File: src/rtl/alu_mdu_cu_pkg.sv
// Shared definitions for the ALU control unit and its multiply/divide unit:
// ALU control codes, alu_op encodings, function codes and the MDU state enum.
// Optional macro ALU_MDU_SIGNED_EN adds the signed MULT/DIV functions.
package alu_cu_pkg;

    localparam logic [2:0] ALU_AND = 3'b000;
    localparam logic [2:0] ALU_OR  = 3'b001;
    localparam logic [2:0] ALU_ADD = 3'b010;
    localparam logic [2:0] ALU_SUB = 3'b011;
    localparam logic [2:0] ALU_SLT = 3'b111;
    localparam logic [2:0] ALU_NOP = 3'b100;

    localparam logic [1:0] ALUOP_MEM   = 2'b00;
    localparam logic [1:0] ALUOP_BEQ   = 2'b01;
    localparam logic [1:0] ALUOP_RTYPE = 2'b10;
    localparam logic [1:0] ALUOP_SLTI  = 2'b11;

    localparam logic [5:0] FUNC_AND   = 6'b000001;
    localparam logic [5:0] FUNC_OR    = 6'b000010;
    localparam logic [5:0] FUNC_ADD   = 6'b000100;
    localparam logic [5:0] FUNC_SUB   = 6'b001000;
    localparam logic [5:0] FUNC_SLT   = 6'b010000;
    localparam logic [5:0] FUNC_MULTU = 6'b100000;
    localparam logic [5:0] FUNC_DIVU  = 6'b100010;
    localparam logic [5:0] FUNC_MULT  = 6'b100001;
    localparam logic [5:0] FUNC_DIV   = 6'b100011;

    typedef enum logic [1:0] {
        S_IDLE = 2'b00,
        S_MUL  = 2'b01,
        S_DIV  = 2'b10,
        S_DONE = 2'b11
    } mdu_state_e;

    // True for every function code that launches the multiply/divide unit.
    function automatic logic is_mdu_func(input logic [5:0] f);
`ifdef ALU_MDU_SIGNED_EN
        return (f == FUNC_MULTU) || (f == FUNC_DIVU) || (f == FUNC_MULT) || (f == FUNC_DIV);
`else
        return (f == FUNC_MULTU) || (f == FUNC_DIVU);
`endif
    endfunction

    // Selects the divide iteration; only consulted when an MDU op starts.
    function automatic logic is_div_func(input logic [5:0] f);
        return (f == FUNC_DIVU) || (f == FUNC_DIV);
    endfunction

endpackage

File: src/rtl/alu_mdu_cu_if.sv
// Instruction/result bus between the multicycle controller and alu_mdu_cu.
interface alu_mdu_cu_if #(parameter int WIDTH = 32);
    import alu_cu_pkg::*;

    logic [1:0]       alu_op;
    logic [5:0]       func;
    logic             valid;
    logic [WIDTH-1:0] a;
    logic [WIDTH-1:0] b;
    logic [2:0]       ALUcontrol;
    logic             busy;
    logic             stall;
    logic             done;
    logic             div0;
    logic [WIDTH-1:0] hi;
    logic [WIDTH-1:0] lo;

    modport master (
        output alu_op, func, valid, a, b,
        input  ALUcontrol, busy, stall, done, div0, hi, lo
    );

    modport slave (
        input  alu_op, func, valid, a, b,
        output ALUcontrol, busy, stall, done, div0, hi, lo
    );

endinterface

File: src/rtl/alu_mdu_cu_mdu_iter.sv
// Iterative datapath of the MDU: operand, 2*WIDTH accumulator and iteration
// counter. Multiply is shift-add (multiplier LSB first, held in the low half);
// divide is restoring (remainder in the high half, quotient shifted into the
// low half MSB first). res_hi_o/res_lo_o show the accumulator after this step.
module mdu_iter
    import alu_cu_pkg::*;
#(
    parameter  int WIDTH = 32,
    localparam int CNT_W = $clog2(WIDTH + 1)
) (
    input  logic             clk,
    input  logic             rst,
    input  logic             load_i,
    input  logic             step_i,
    input  logic             div_i,
    input  logic [WIDTH-1:0] opa_i,
    input  logic [WIDTH-1:0] opb_i,
    output logic [CNT_W-1:0] count_o,
    output logic [WIDTH-1:0] res_hi_o,
    output logic [WIDTH-1:0] res_lo_o,
    output logic             opnd_zero_o
);

    logic [2*WIDTH-1:0] acc_q;
    logic [WIDTH-1:0]   opnd_q;
    logic [CNT_W-1:0]   count_q;

    logic [WIDTH:0]     sum;
    logic [WIDTH:0]     shifted;
    logic               ge;
    logic [WIDTH-1:0]   rem_nxt;
    logic [2*WIDTH-1:0] step_nxt;

    // One multiply or divide iteration computed from the current accumulator.
    always_comb begin
        sum      = {1'b0, acc_q[2*WIDTH-1:WIDTH]} + {1'b0, (acc_q[0] ? opnd_q : {WIDTH{1'b0}})};
        shifted  = {acc_q[2*WIDTH-1:WIDTH], acc_q[WIDTH-1]};
        ge       = (shifted >= {1'b0, opnd_q});
        // The true difference is always below 2^WIDTH, so a WIDTH-bit subtract suffices.
        rem_nxt  = ge ? (shifted[WIDTH-1:0] - opnd_q) : shifted[WIDTH-1:0];
        step_nxt = div_i ? {rem_nxt, acc_q[WIDTH-2:0], ge} : {sum, acc_q[WIDTH-1:1]};
    end

    // Operand and accumulator: loaded at accept, updated once per iteration.
    always_ff @(posedge clk) begin
        if (load_i) begin
            acc_q  <= {{WIDTH{1'b0}}, (div_i ? opa_i : opb_i)};
            opnd_q <= div_i ? opb_i : opa_i;
        end else if (step_i) begin
            acc_q  <= step_nxt;
        end
    end

    // Iteration counter: WIDTH at accept, last iteration runs when it reads 1.
    always_ff @(posedge clk) begin
        if (rst) begin
            count_q <= '0;
        end else if (load_i) begin
            count_q <= CNT_W'(WIDTH);
        end else if (step_i) begin
            count_q <= count_q - CNT_W'(1);
        end
    end

    assign count_o     = count_q;
    assign res_hi_o    = step_nxt[2*WIDTH-1:WIDTH];
    assign res_lo_o    = step_nxt[WIDTH-1:0];
    assign opnd_zero_o = (opnd_q == '0);

endmodule

File: src/rtl/alu_mdu_cu.sv
// ALU control unit: combinational alu_op/func decode plus the FSM that drives
// the iterative multiply/divide unit and holds the HI/LO result registers.
// Optional macro ALU_MDU_SIGNED_EN enables signed MULT/DIV with sign fix-up.
module alu_mdu_cu
    import alu_cu_pkg::*;
#(
    parameter int WIDTH = 32
) (
    input logic        clk,
    input logic        rst,
    alu_mdu_cu_if.slave bus
);

    localparam int CNT_W = $clog2(WIDTH + 1);

    mdu_state_e       state_q, state_d;
    logic [WIDTH-1:0] hi_q, hi_d, lo_q, lo_d;
    logic             div0_q, div0_d;
    logic             mdu_req, start, load, step, div_mode, finish;
    logic [WIDTH-1:0] opa, opb, res_hi, res_lo;
    logic [CNT_W-1:0] count;
    logic             opnd_zero;

    function automatic logic [2:0] alu_decode(input logic [1:0] op, input logic [5:0] f);
        logic [2:0] ctl;
        ctl = ALU_NOP;
        case (op)
            ALUOP_MEM:  ctl = ALU_ADD;
            ALUOP_BEQ:  ctl = ALU_SUB;
            ALUOP_SLTI: ctl = ALU_SLT;
            default: begin
                case (f)
                    FUNC_AND: ctl = ALU_AND;
                    FUNC_OR:  ctl = ALU_OR;
                    FUNC_ADD: ctl = ALU_ADD;
                    FUNC_SUB: ctl = ALU_SUB;
                    FUNC_SLT: ctl = ALU_SLT;
                    default:  ctl = ALU_NOP;
                endcase
            end
        endcase
        return ctl;
    endfunction

    assign mdu_req        = bus.valid && (bus.alu_op == ALUOP_RTYPE) && is_mdu_func(bus.func);
    assign start          = mdu_req && (state_q == S_IDLE);
    assign bus.ALUcontrol = alu_decode(bus.alu_op, bus.func);
    assign bus.busy       = (state_q == S_MUL) || (state_q == S_DIV);
    assign bus.stall      = mdu_req && (state_q != S_IDLE);
    assign bus.done       = (state_q == S_DONE);
    assign bus.div0       = div0_q;
    assign bus.hi         = hi_q;
    assign bus.lo         = lo_q;
    assign finish         = bus.busy && (count == CNT_W'(1));
    assign div_mode       = (state_q == S_IDLE) ? is_div_func(bus.func) : (state_q == S_DIV);

`ifdef ALU_MDU_SIGNED_EN
    logic sgn_op, neg_a, neg_b, neg_res_q, neg_rem_q;

    assign sgn_op = (bus.func == FUNC_MULT) || (bus.func == FUNC_DIV);
    assign neg_a  = sgn_op && bus.a[WIDTH-1];
    assign neg_b  = sgn_op && bus.b[WIDTH-1];
    assign opa    = neg_a ? -bus.a : bus.a;
    assign opb    = neg_b ? -bus.b : bus.b;

    // Result signs captured at accept; the iteration itself works on magnitudes.
    always_ff @(posedge clk) begin
        if (load) begin
            neg_res_q <= neg_a ^ neg_b;
            neg_rem_q <= neg_a;
        end
    end
`else
    assign opa = bus.a;
    assign opb = bus.b;
`endif

    // State register.
    always_ff @(posedge clk) begin
        if (rst) state_q <= S_IDLE;
        else     state_q <= state_d;
    end

    // Next-state and iteration controls; requests outside IDLE are dropped.
    always_comb begin
        state_d = state_q;
        load    = 1'b0;
        step    = 1'b0;
        case (state_q)
            S_IDLE: begin
                if (start) begin
                    load    = 1'b1;
                    state_d = is_div_func(bus.func) ? S_DIV : S_MUL;
                end
            end
            S_MUL, S_DIV: begin
                step = 1'b1;
                if (count == CNT_W'(1)) state_d = S_DONE;
            end
            default: state_d = S_IDLE;
        endcase
    end

    // Final result with sign fix-up, captured on the edge that enters DONE.
    always_comb begin
        hi_d   = res_hi;
        lo_d   = res_lo;
        div0_d = 1'b0;
        if (state_q == S_DIV) begin
            div0_d = opnd_zero;
`ifdef ALU_MDU_SIGNED_EN
            if (neg_res_q && !opnd_zero) lo_d = -res_lo;
            if (neg_rem_q)               hi_d = -res_hi;
        end else if (neg_res_q) begin
            {hi_d, lo_d} = -{res_hi, res_lo};
`endif
        end
    end

    // HI/LO/div0 hold between completions.
    always_ff @(posedge clk) begin
        if (rst) begin
            hi_q   <= '0;
            lo_q   <= '0;
            div0_q <= 1'b0;
        end else if (finish) begin
            hi_q   <= hi_d;
            lo_q   <= lo_d;
            div0_q <= div0_d;
        end
    end

    mdu_iter #(.WIDTH(WIDTH)) u_iter (
        .clk         (clk),
        .rst         (rst),
        .load_i      (load),
        .step_i      (step),
        .div_i       (div_mode),
        .opa_i       (opa),
        .opb_i       (opb),
        .count_o     (count),
        .res_hi_o    (res_hi),
        .res_lo_o    (res_lo),
        .opnd_zero_o (opnd_zero)
    );

endmodule

File: src/flat_wrapper.sv
// flat-port wrapper written by rule: the top's interface ports become plain ports
module alu_mdu_cu_flat import alu_cu_pkg::*;
#(
    parameter int WIDTH = 32
)
  (clk, rst, bus_alu_op, bus_func, bus_valid, bus_a, bus_b, bus_ALUcontrol, bus_busy, bus_stall, bus_done, bus_div0, bus_hi, bus_lo);
  alu_mdu_cu_if #(.WIDTH(WIDTH)) bus_i ();
  input logic clk;
  input logic rst;
  input wire logic [$bits(bus_i.alu_op)-1:0] bus_alu_op;
  input wire logic [$bits(bus_i.func)-1:0] bus_func;
  input wire logic [$bits(bus_i.valid)-1:0] bus_valid;
  input wire logic [$bits(bus_i.a)-1:0] bus_a;
  input wire logic [$bits(bus_i.b)-1:0] bus_b;
  output wire logic [$bits(bus_i.ALUcontrol)-1:0] bus_ALUcontrol;
  output wire logic [$bits(bus_i.busy)-1:0] bus_busy;
  output wire logic [$bits(bus_i.stall)-1:0] bus_stall;
  output wire logic [$bits(bus_i.done)-1:0] bus_done;
  output wire logic [$bits(bus_i.div0)-1:0] bus_div0;
  output wire logic [$bits(bus_i.hi)-1:0] bus_hi;
  output wire logic [$bits(bus_i.lo)-1:0] bus_lo;
  assign bus_i.alu_op = bus_alu_op;
  assign bus_i.func = bus_func;
  assign bus_i.valid = bus_valid;
  assign bus_i.a = bus_a;
  assign bus_i.b = bus_b;
  assign bus_ALUcontrol = bus_i.ALUcontrol;
  assign bus_busy = bus_i.busy;
  assign bus_stall = bus_i.stall;
  assign bus_done = bus_i.done;
  assign bus_div0 = bus_i.div0;
  assign bus_hi = bus_i.hi;
  assign bus_lo = bus_i.lo;
  alu_mdu_cu #(.WIDTH(WIDTH)) u_core (.clk(clk), .rst(rst), .bus(bus_i));
endmodule
File: config.mk
export PLATFORM = ihp-sg13g2
export DESIGN_NAME = alu_mdu_cu_flat
export DESIGN_NICKNAME = d
export VERILOG_FILES = /design/src/rtl/alu_mdu_cu_pkg.sv /design/src/rtl/alu_mdu_cu_if.sv /design/src/rtl/alu_mdu_cu_mdu_iter.sv /design/src/rtl/alu_mdu_cu.sv /design/src/flat_wrapper.sv
export SDC_FILE = /design/constraint.sdc
export NUM_CORES = 1
export LEC_CHECK = 0
export ABC_CLOCK_PERIOD_IN_PS = 8400
export BUFFER_PORTS_ARGS = -buffer_cell sg13g2_buf_4
export CORE_ASPECT_RATIO = 0.8
export CORE_MARGIN = 18
export CORE_UTILIZATION = 40
export CTS_CLUSTER_DIAMETER = 60
export DETAILED_ROUTE_END_ITERATION = 10
export PLACE_DENSITY = 0.67
export SETUP_SLACK_MARGIN = 0.05
export SLEW_MARGIN = 0
export SYNTH_ARGS = -nofsm -noshare
export SYNTH_HDL_FRONTEND = slang
export SYNTH_SLANG_ARGS = --single-unit
File: constraint.sdc
create_clock -name clk -period 8.4 [get_ports clk]
set_clock_uncertainty 0.2 [all_clocks]
set_input_delay 0.84 -clock clk [delete_from_list [all_inputs] [get_ports clk]]
set_output_delay 0.84 -clock clk [all_outputs]
set_load 0.005 [all_outputs]
==> metrics.md, run 1 <==
| Metric | Value |
|---|---|
| Outcome | finished, violations left |
| Violations in the final reports | max-fanout violations |
| Global-route wire length before repair | 103,000 um |
| Vias per inst | 6.34 |
| Layout overhead on the synthesized area | 17.5% |
| Placement Rows | 60 |
| Start-to-end type of the worst setup path | reg -> reg |
| Count of placed standard cells including taps | 2,332 |
| Gpl congestion | 0.549 |
| Final Max Tran Viols | 0 |
| Area of the die | 86,100 um2 |
| # hold bufs at CTS | 0 |
| Antenna Diode Count | 0 |
| Global route total overflow | 0 |
| H-tree Lvls | 5 |
| Number of distinct library cells after synthesis | 39 |
| Arrival time of data at the critical path endpoint | 3.79 ns |
| Buffers plus inverters on the worst setup path | 2 |
| CTS tree | done |
| Largest net degree at the start of global routing | 17 |
| Count of mapped cells out of synthesis | 2,082 |
| Number of max-fanout violations in the final report | 1 |
| Part of the total power dissipated in combinational logic | 43.2% |
| Ports placed on the boundary | 146 |
| Total number of vias | 15,164 |
| Pleak | 2300 nW |
| Internal power contribution | 2.94 mW |
| Cell class contributing the biggest share of worst-path delay | simple AND/OR/NAND/NOR gates |
| Fin crit share | 45.5% |
| Post-Route Setup TNS | 0 ns |
| Worst-path maximum fanout | 8 |
| Initial Util | 40.6% |
| Starting DRT DRC Count | 1,029 |
| Fin worst setup slack | 4.57 ns |
| Sinks on Clock Net | 169 |
| Net switching share of the total power | 36.9% |
| Clock buffers created by TritonCTS | 49 |
| Sort of element at the start of the critical path | flip-flop |
| Fin Hold WS | 0.101 ns |
| Portion of total power attributed to the clock network | 25.4% |
| Critical path, cell by cell | buf_1 -> nor2b_1 -> a21oi_1 -> or4_1 -> nor4_2 -> o21ai_1 -> and2_1 -> a221oi_1 -> a221oi_1 -> nor4_2 -> or2_2 -> buf_1 -> nor3_2 -> nor3_2 -> nand4_1 -> o21ai_1 |
| Worst Max-Slew Pin Slew | 0.518 ns |
| Maximum single-stage delay on the critical path | 0.38 ns |
| Fillers | 3,945 |
| Max-cap violations | 0 |
| Minimum clock period | 3.83 ns |
| Width of the chip | 324 um |
| Worst slack at placement | 4.69 ns |
| Placed cell area | 28,800 um2 |
| Vias in the first global route | 14,981 |
| Clock Tree Buf Depth | 3 |
| Flops & latches, synth | 169 |
| Setup repair after global routing missed its margin | no |
| Yosys warns | 1 |
| Share of layout cells above drive strength 1 | 8.74% |
| Placeable core area | 65,100 um2 |
| Commonest non-fill, non-tap cell in the layout | sg13g2_nand2_1 |
| Register clock-pin slew on the reported worst setup and hold paths | 0.02 ns |
| Post-synthesis instance area | 26,500 um2 |
| Number of setup violations in the final report | 0 |
| Buffer type at the clock tree root | sg13g2_buf_16 |
| Die span in y | 266 um |
| Residual antenna-violating net count after detailed routing | 0 |
| Min-delay worst type | reg -> reg |
| Highest clock rate | 261 MHz |
| Sequential group share of total power | 31.4% |
| Layout Cells excl Fill | 2,390 |
| Required time at the worst-slack endpoint | 8.36 ns |
| Final Hold Vio Count | 0 |
| Area of all placed cells without fillers | 31,100 um2 |
| Fin util | 47.8% |
| Insertion delay of the later-clocked pin in the worst-skew pair | 0.30 ns |
| Cells resized by post-CTS repair | 0 |
| Rel. slew slack | 79.3% |
| Library cell contributing the largest single delay on the critical path | sg13g2_nor4_2 |
| Reported net switching power | 1.72 mW |
| DRC violation count after routing | 0 |
| Antenna violations before repair | 0 |
| Maximum resistive drop on vdd | 4910 uV |
| Worst reg-to-reg setup slack | 4.57 ns |
| Number of input and output port buffers inserted | 145 |
| Routed Wire Length | 67,200 um |
| Post-CTS repair timing setup buffer count | 0 |
| Part of the Yosys area used for sequential elements | 31.3% |
| Pwr dens | 150 nW/um2 |
| Commonest cells after routing, fill and taps aside | sg13g2_nand2_1, sg13g2_o21ai_1, sg13g2_buf_1, sg13g2_a21oi_1, sg13g2_nor2_1 |
| Post-Synthesis Mean Instance Area | 12.7 um2 |
| Overall fraction of global-route tracks in use | 10.1% |
| Critical Path Sink Type | flip-flop |
| Number of tap instances | 0 |
| Initial DRT Pass Iterations | 4 |
| Average detailed-routed wire length per instance | 28.1 um |
| Number of nets at the end of the flow | 2,458 |
| Sum of internal, switching and leakage power | 4.66 mW |
| Estimated wirelength of the detail-placed design | 54,700 um |
[metal layers]
metal | routed length, um | track usage [%]
Metal3 | 32400 | 17.8
Metal5 | 50 | 0
Metal2 | 31400 | 22.7
Metal4 | 3380 | 0.623
[layout make-up]
class,count,area [um2],share of cell area [%]
tie cells,169,1230,3.94
clock inverters,9,49.0,0.158
repair buffers,347,3570,11.5
clock buffers,49,2220,7.15
multi-input cells,1585,15400,49.5
inverters,62,348,1.12
flip-flops and latches,169,8280,26.6
[cells in the mapped netlist]
| master | n | area [um2] |
|---|---|---|
| sg13g2_and3_1 | 9 | 114 |
| sg13g2_nand2b_1 | 96 | 871 |
| sg13g2_xor2_1 | 22 | 319 |
| sg13g2_buf_16 | 2 | 90.7 |
| sg13g2_nand4_1 | 24 | 261 |
| sg13g2_buf_1 | 178 | 1290 |
| sg13g2_inv_1 | 58 | 316 |
| sg13g2_o21ai_1 | 248 | 2250 |
| sg13g2_mux2_1 | 38 | 689 |
| sg13g2_or2_1 | 17 | 154 |
| sg13g2_nor2_1 | 183 | 1330 |
| sg13g2_mux4_1 | 1 | 38.1 |
| sg13g2_inv_4 | 1 | 10.9 |
| sg13g2_buf_2 | 51 | 463 |
| sg13g2_tiehi | 1 | 7.26 |
| sg13g2_nand3b_1 | 11 | 140 |
| sg13g2_or3_1 | 7 | 88.9 |
| sg13g2_dfrbpq_1 | 169 | 8280 |
| sg13g2_buf_8 | 9 | 212 |
| sg13g2_a21oi_2 | 3 | 43.5 |
| sg13g2_nand2_1 | 250 | 1810 |
| sg13g2_nor3_1 | 52 | 472 |
| sg13g2_a22oi_1 | 38 | 412 |
| sg13g2_buf_4 | 25 | 363 |
| sg13g2_or2_2 | 1 | 10.9 |
| sg13g2_nand3_1 | 59 | 535 |
| sg13g2_inv_2 | 3 | 21.8 |
| sg13g2_and2_1 | 70 | 635 |
| sg13g2_nor2b_1 | 38 | 345 |
| sg13g2_nor4_1 | 38 | 414 |
| sg13g2_a21o_1 | 24 | 305 |
| sg13g2_nor3_2 | 3 | 49.0 |
| sg13g2_a21oi_1 | 188 | 1710 |
| sg13g2_or4_1 | 6 | 87.1 |
| sg13g2_nor4_2 | 2 | 43.5 |
| sg13g2_xnor2_1 | 85 | 1230 |
| sg13g2_a221oi_1 | 63 | 914 |
| sg13g2_and4_1 | 7 | 102 |
| sg13g2_nor2_2 | 2 | 21.8 |
[path summary, 6_finish.rpt]
kind                      startpoint                       to  cells past startpoint
max reg2reg  u_core.u_iter.opnd_q[5]  u_core.u_iter.acc_q[58]                     16
min reg2reg        u_core.bus.hi[23]        u_core.bus.hi[23]                      2
min                u_core.bus.hi[23]        u_core.bus.hi[23]                      2
max          u_core.u_iter.opnd_q[5]  u_core.u_iter.acc_q[58]                     16
[cell families after synthesis]
kind of cell	synth area share (%)
simple gates	28.3
compound gates	21.3
xor+xnor	5.87
other cells	0.0274
flops	31.3
mux	2.75
buf+inv	10.5
[tightest hold or removal path, stage by stage (launching register included)]
cell and delay (ns):
sg13g2_dfrbpq_1 0.18, sg13g2_nand2_1 0.04, sg13g2_a21oi_1 0.05
[power groups by stage]
stage | Combinational [mW] | Sequential [mW] | Clock [mW]
after detailed placement | 1.96 | 1.47 | 0
after floorplan | 1.70 | 1.34 | 0
final | 2.02 | 1.46 | 1.18
after global routing | 2.21 | 1.48 | 1.23
after CTS | 1.98 | 1.46 | 1.19
after global placement | 1.93 | 1.46 | 0
[registers in the layout (all words and copies together) (netlist names)]
name                   flops
u_core.bus.div0            1
u_core.bus.hi             32
u_core.bus.lo             32
u_core.state_q             2
u_core.u_iter.acc_q       64
u_core.u_iter.count_o      6
u_core.u_iter.opnd_q      32
No activity file was read; power rests on OpenSTA's default activity.
==> run 2, diff against run 1 <==
--- a/config.mk
+++ b/config.mk
@@ -5,14 +5,14 @@
 export SDC_FILE = /design/constraint.sdc
 export NUM_CORES = 1
 export LEC_CHECK = 0
-export ABC_CLOCK_PERIOD_IN_PS = 8400
+export ABC_CLOCK_PERIOD_IN_PS = 3100
 export BUFFER_PORTS_ARGS = -buffer_cell sg13g2_buf_4
 export CORE_ASPECT_RATIO = 0.8
 export CORE_MARGIN = 18
 export CORE_UTILIZATION = 40
 export CTS_CLUSTER_DIAMETER = 60
 export DETAILED_ROUTE_END_ITERATION = 10
-export PLACE_DENSITY = 0.67
+export PLACE_DENSITY = 0.7
 export SETUP_SLACK_MARGIN = 0.05
 export SLEW_MARGIN = 0
 export SYNTH_ARGS = -nofsm -noshare
==> constraint.sdc (replaced) <==
create_clock -name clk -period 3.1 [get_ports clk]
set_clock_uncertainty 0.2 [all_clocks]
set_input_delay 0.31 -clock clk [delete_from_list [all_inputs] [get_ports clk]]
set_output_delay 0.31 -clock clk [all_outputs]
set_load 0.005 [all_outputs]
==> run 2 against run 1 <==
The run still ends with max-fanout violations unresolved. Die area unchanged. Count of clock-buffer cells in the layout unchanged. Fmax up 29%. Global-route usage up 0.053 points. Cell area up 3.7%. Sequential cell count unchanged. Sequential power rose to 2.7 times the previous value. Setup slack worse by 4.4 ns. Critical path depth up 1.
==> metrics.md, run 2 (synthesis gave the netlist of run 1 again) <==
| Metric | Value |
|---|---|
| Outcome | finished, violations left |
| Violations in the final reports | max-fanout violations |
| H-tree Lvls | 5 |
| Number of max-fanout violations in the final report | 1 |
| Placement Rows | 60 |
| Min-delay worst type | in -> reg |
| Vias in the first global route | 15,058 |
| Max FFs per register | 64 |
| Clock Tree Buf Depth | 3 |
| Total number of vias | 15,776 |
| Worst slack at placement | 0.0430 ns |
| Register clock-pin slew on the reported worst setup and hold paths | 0.02 ns |
| Fin Hold WS | 0.0494 ns |
| CTS tree | done |
| Rel. slew slack | 79.4% |
| Pleak | 2250 nW |
| Post-Route Setup TNS | 0 ns |
| WL Metal2 | 32,000 um |
| Routed length on Metal4 | 4760 um |
| Die span in y | 266 um |
| Fillers | 3,853 |
| Critical path, cell by cell | xnor2_1 -> nand4_1 -> a21oi_2 -> nand3b_1 -> o21ai_1 -> buf_2 -> buf_2 -> nand4_1 -> and3_1 -> a221oi_1 -> nor4_2 -> or2_2 -> buf_1 -> nor4_1 -> a21o_1 -> o21ai_1 -> a21oi_1 |
| Register ranked first by flip-flop count | u_core.u_iter.acc_q |
| Overall fraction of global-route tracks in use | 10.2% |
| Metal3 Routed Length | 32,400 um |
| Area of the die | 86,100 um2 |
| Pwr dens | 408 nW/um2 |
| Cell class contributing the biggest share of worst-path delay | simple AND/OR/NAND/NOR gates |
| Maximum single-stage delay on the critical path | 0.26 ns |
| Minimum clock period | 2.96 ns |
| Final Hold Vio Count | 0 |
| Final Max Tran Viols | 0 |
| DRC violation count after routing | 0 |
| Max-cap violations | 0 |
| Average detailed-routed wire length per instance | 27.9 um |
| Sort of element at the start of the critical path | flip-flop |
| Layout overhead on the synthesized area | 21.9% |
| Worst Max-Slew Pin Slew | 0.517 ns |
| Share of layout cells above drive strength 1 | 12.1% |
| Worst-path maximum fanout | 8 |
| Maximum resistive drop on vdd | 18,200 uV |
| Start-to-end type of the worst setup path | reg -> reg |
| Arrival time of data at the critical path endpoint | 2.94 ns |
| Commonest non-fill, non-tap cell in the layout | sg13g2_o21ai_1 |
| Sinks on Clock Net | 169 |
| Residual antenna-violating net count after detailed routing | 0 |
| Number of setup violations in the final report | 0 |
| Number of nets at the end of the flow | 2,552 |
| Vias per inst | 6.35 |
| Gpl congestion | 0.569 |
| Routed Wire Length | 69,200 um |
| Sum of internal, switching and leakage power | 13.2 mW |
| Number of input and output port buffers inserted | 145 |
| Placed cell area | 29,200 um2 |
| Fin util | 49.5% |
| Largest net degree at the start of global routing | 17 |
| Global-route wire length before repair | 104,000 um |
| Starting DRT DRC Count | 1,092 |
| Antenna violations before repair | 0 |
| Critical Path Sink Type | flip-flop |
| Number of tap instances | 0 |
| Layout Cells excl Fill | 2,484 |
| Count of placed standard cells including taps | 2,375 |
| Antenna Diode Count | 0 |
| Area of all placed cells without fillers | 32,300 um2 |
| Library cell contributing the largest single delay on the critical path | sg13g2_dfrbpq_1 |
| Width of the chip | 324 um |
| Commonest cells after routing, fill and taps aside | sg13g2_o21ai_1, sg13g2_nand2_1, sg13g2_buf_1, sg13g2_nor2_1, sg13g2_a21oi_1 |
| Clock buffers created by TritonCTS | 49 |
| Fin crit share | 95.5% |
| Estimated wirelength of the detail-placed design | 55,100 um |
| Placeable core area | 65,100 um2 |
| Setup repair after global routing missed its margin | yes |
| Initial DRT Pass Iterations | 5 |
| Insertion delay of the later-clocked pin in the worst-skew pair | 0.31 ns |
| Global route total overflow | 0 |
| Buffers plus inverters on the worst setup path | 3 |
| Ports placed on the boundary | 146 |
| Buffer type at the clock tree root | sg13g2_buf_16 |
| Fin worst setup slack | 0.140 ns |
| Required time at the worst-slack endpoint | 3.08 ns |
| Initial Util | 40.6% |
| Highest clock rate | 338 MHz |
[run 2: cell count changes in the layout (fill, tap and decap cells not counted), sizes merged]
cell         delta
buf            +90
dlygate4sd3     +4
[run 2: layout make-up]
cell class / count / area [um2] / area share, %
clock inverter: 9 / 49.0 / 0.152
clock buffer: 49 / 2220 / 6.89
sequential: 169 / 8300 / 25.7
timing repair buffer: 441 / 4530 / 14.1
multi-input combinational: 1585 / 15600 / 48.3
inverter: 62 / 350 / 1.09
tie: 169 / 1230 / 3.80
[run 2: timing repair]
| action | 4_1_cts | 5_1_grt |
|---|---|---|
| resized for setup | 0 | 78 |
| hold buffers | 1 | 3 |
| setup buffers | 2 | 46 |
| hold endpoints to repair | 3 | 3 |
| gates cloned | 0 | 0 |
| endpoints found under the setup margin | 3 | 62 |
| pin swaps | 2 | 42 |
[run 2: path summary, 6_finish.rpt]
check | from | to | cells after the start | slack [ns]
worst max-delay path | u_core.u_iter.acc_q[44] | u_core.u_iter.acc_q[41] | 17 | 0.14
worst min-delay path | bus_a[30] | u_core.u_iter.opnd_q[30] | 3 | 0.05
worst max register to register | u_core.u_iter.acc_q[44] | u_core.u_iter.acc_q[41] | 17 | 0.14
worst min register to register | u_core.bus.hi[9] | u_core.bus.hi[9] | 2 | 0.10
[run 2: layer usage]
metal	up-vias	global-route usage [%]	part of all wire (%)
Metal2	7174	23.3	46
Metal1	7839	-	-
Metal4	15	0.499	6.9
Metal5	-	0	0.17
Metal3	748	17.6	47
[run 2: worst reg2reg max path, stage delays in order (launching register included)]
cell and delay, ns:
sg13g2_dfrbpq_1 0.26, sg13g2_xnor2_1 0.13, sg13g2_nand4_1 0.15, sg13g2_a21oi_2 0.13, sg13g2_nand3b_1 0.20, sg13g2_o21ai_1 0.13
sg13g2_buf_2 0.13, sg13g2_buf_2 0.11, sg13g2_nand4_1 0.15, sg13g2_and3_1 0.15, sg13g2_a221oi_1 0.13, sg13g2_nor4_2 0.10
sg13g2_or2_2 0.24, sg13g2_buf_1 0.19, sg13g2_nor4_1 0.16, sg13g2_a21o_1 0.12, sg13g2_o21ai_1 0.08, sg13g2_a21oi_1 0.08
[run 2: where the power goes]
part / total [mW] / internal (mW) / switching [mW]
Sequential: 3.97 / 3.55 / 0.419
Clock: 3.21 / 2.30 / 0.906
Combinational: 5.98 / 2.44 / 3.54
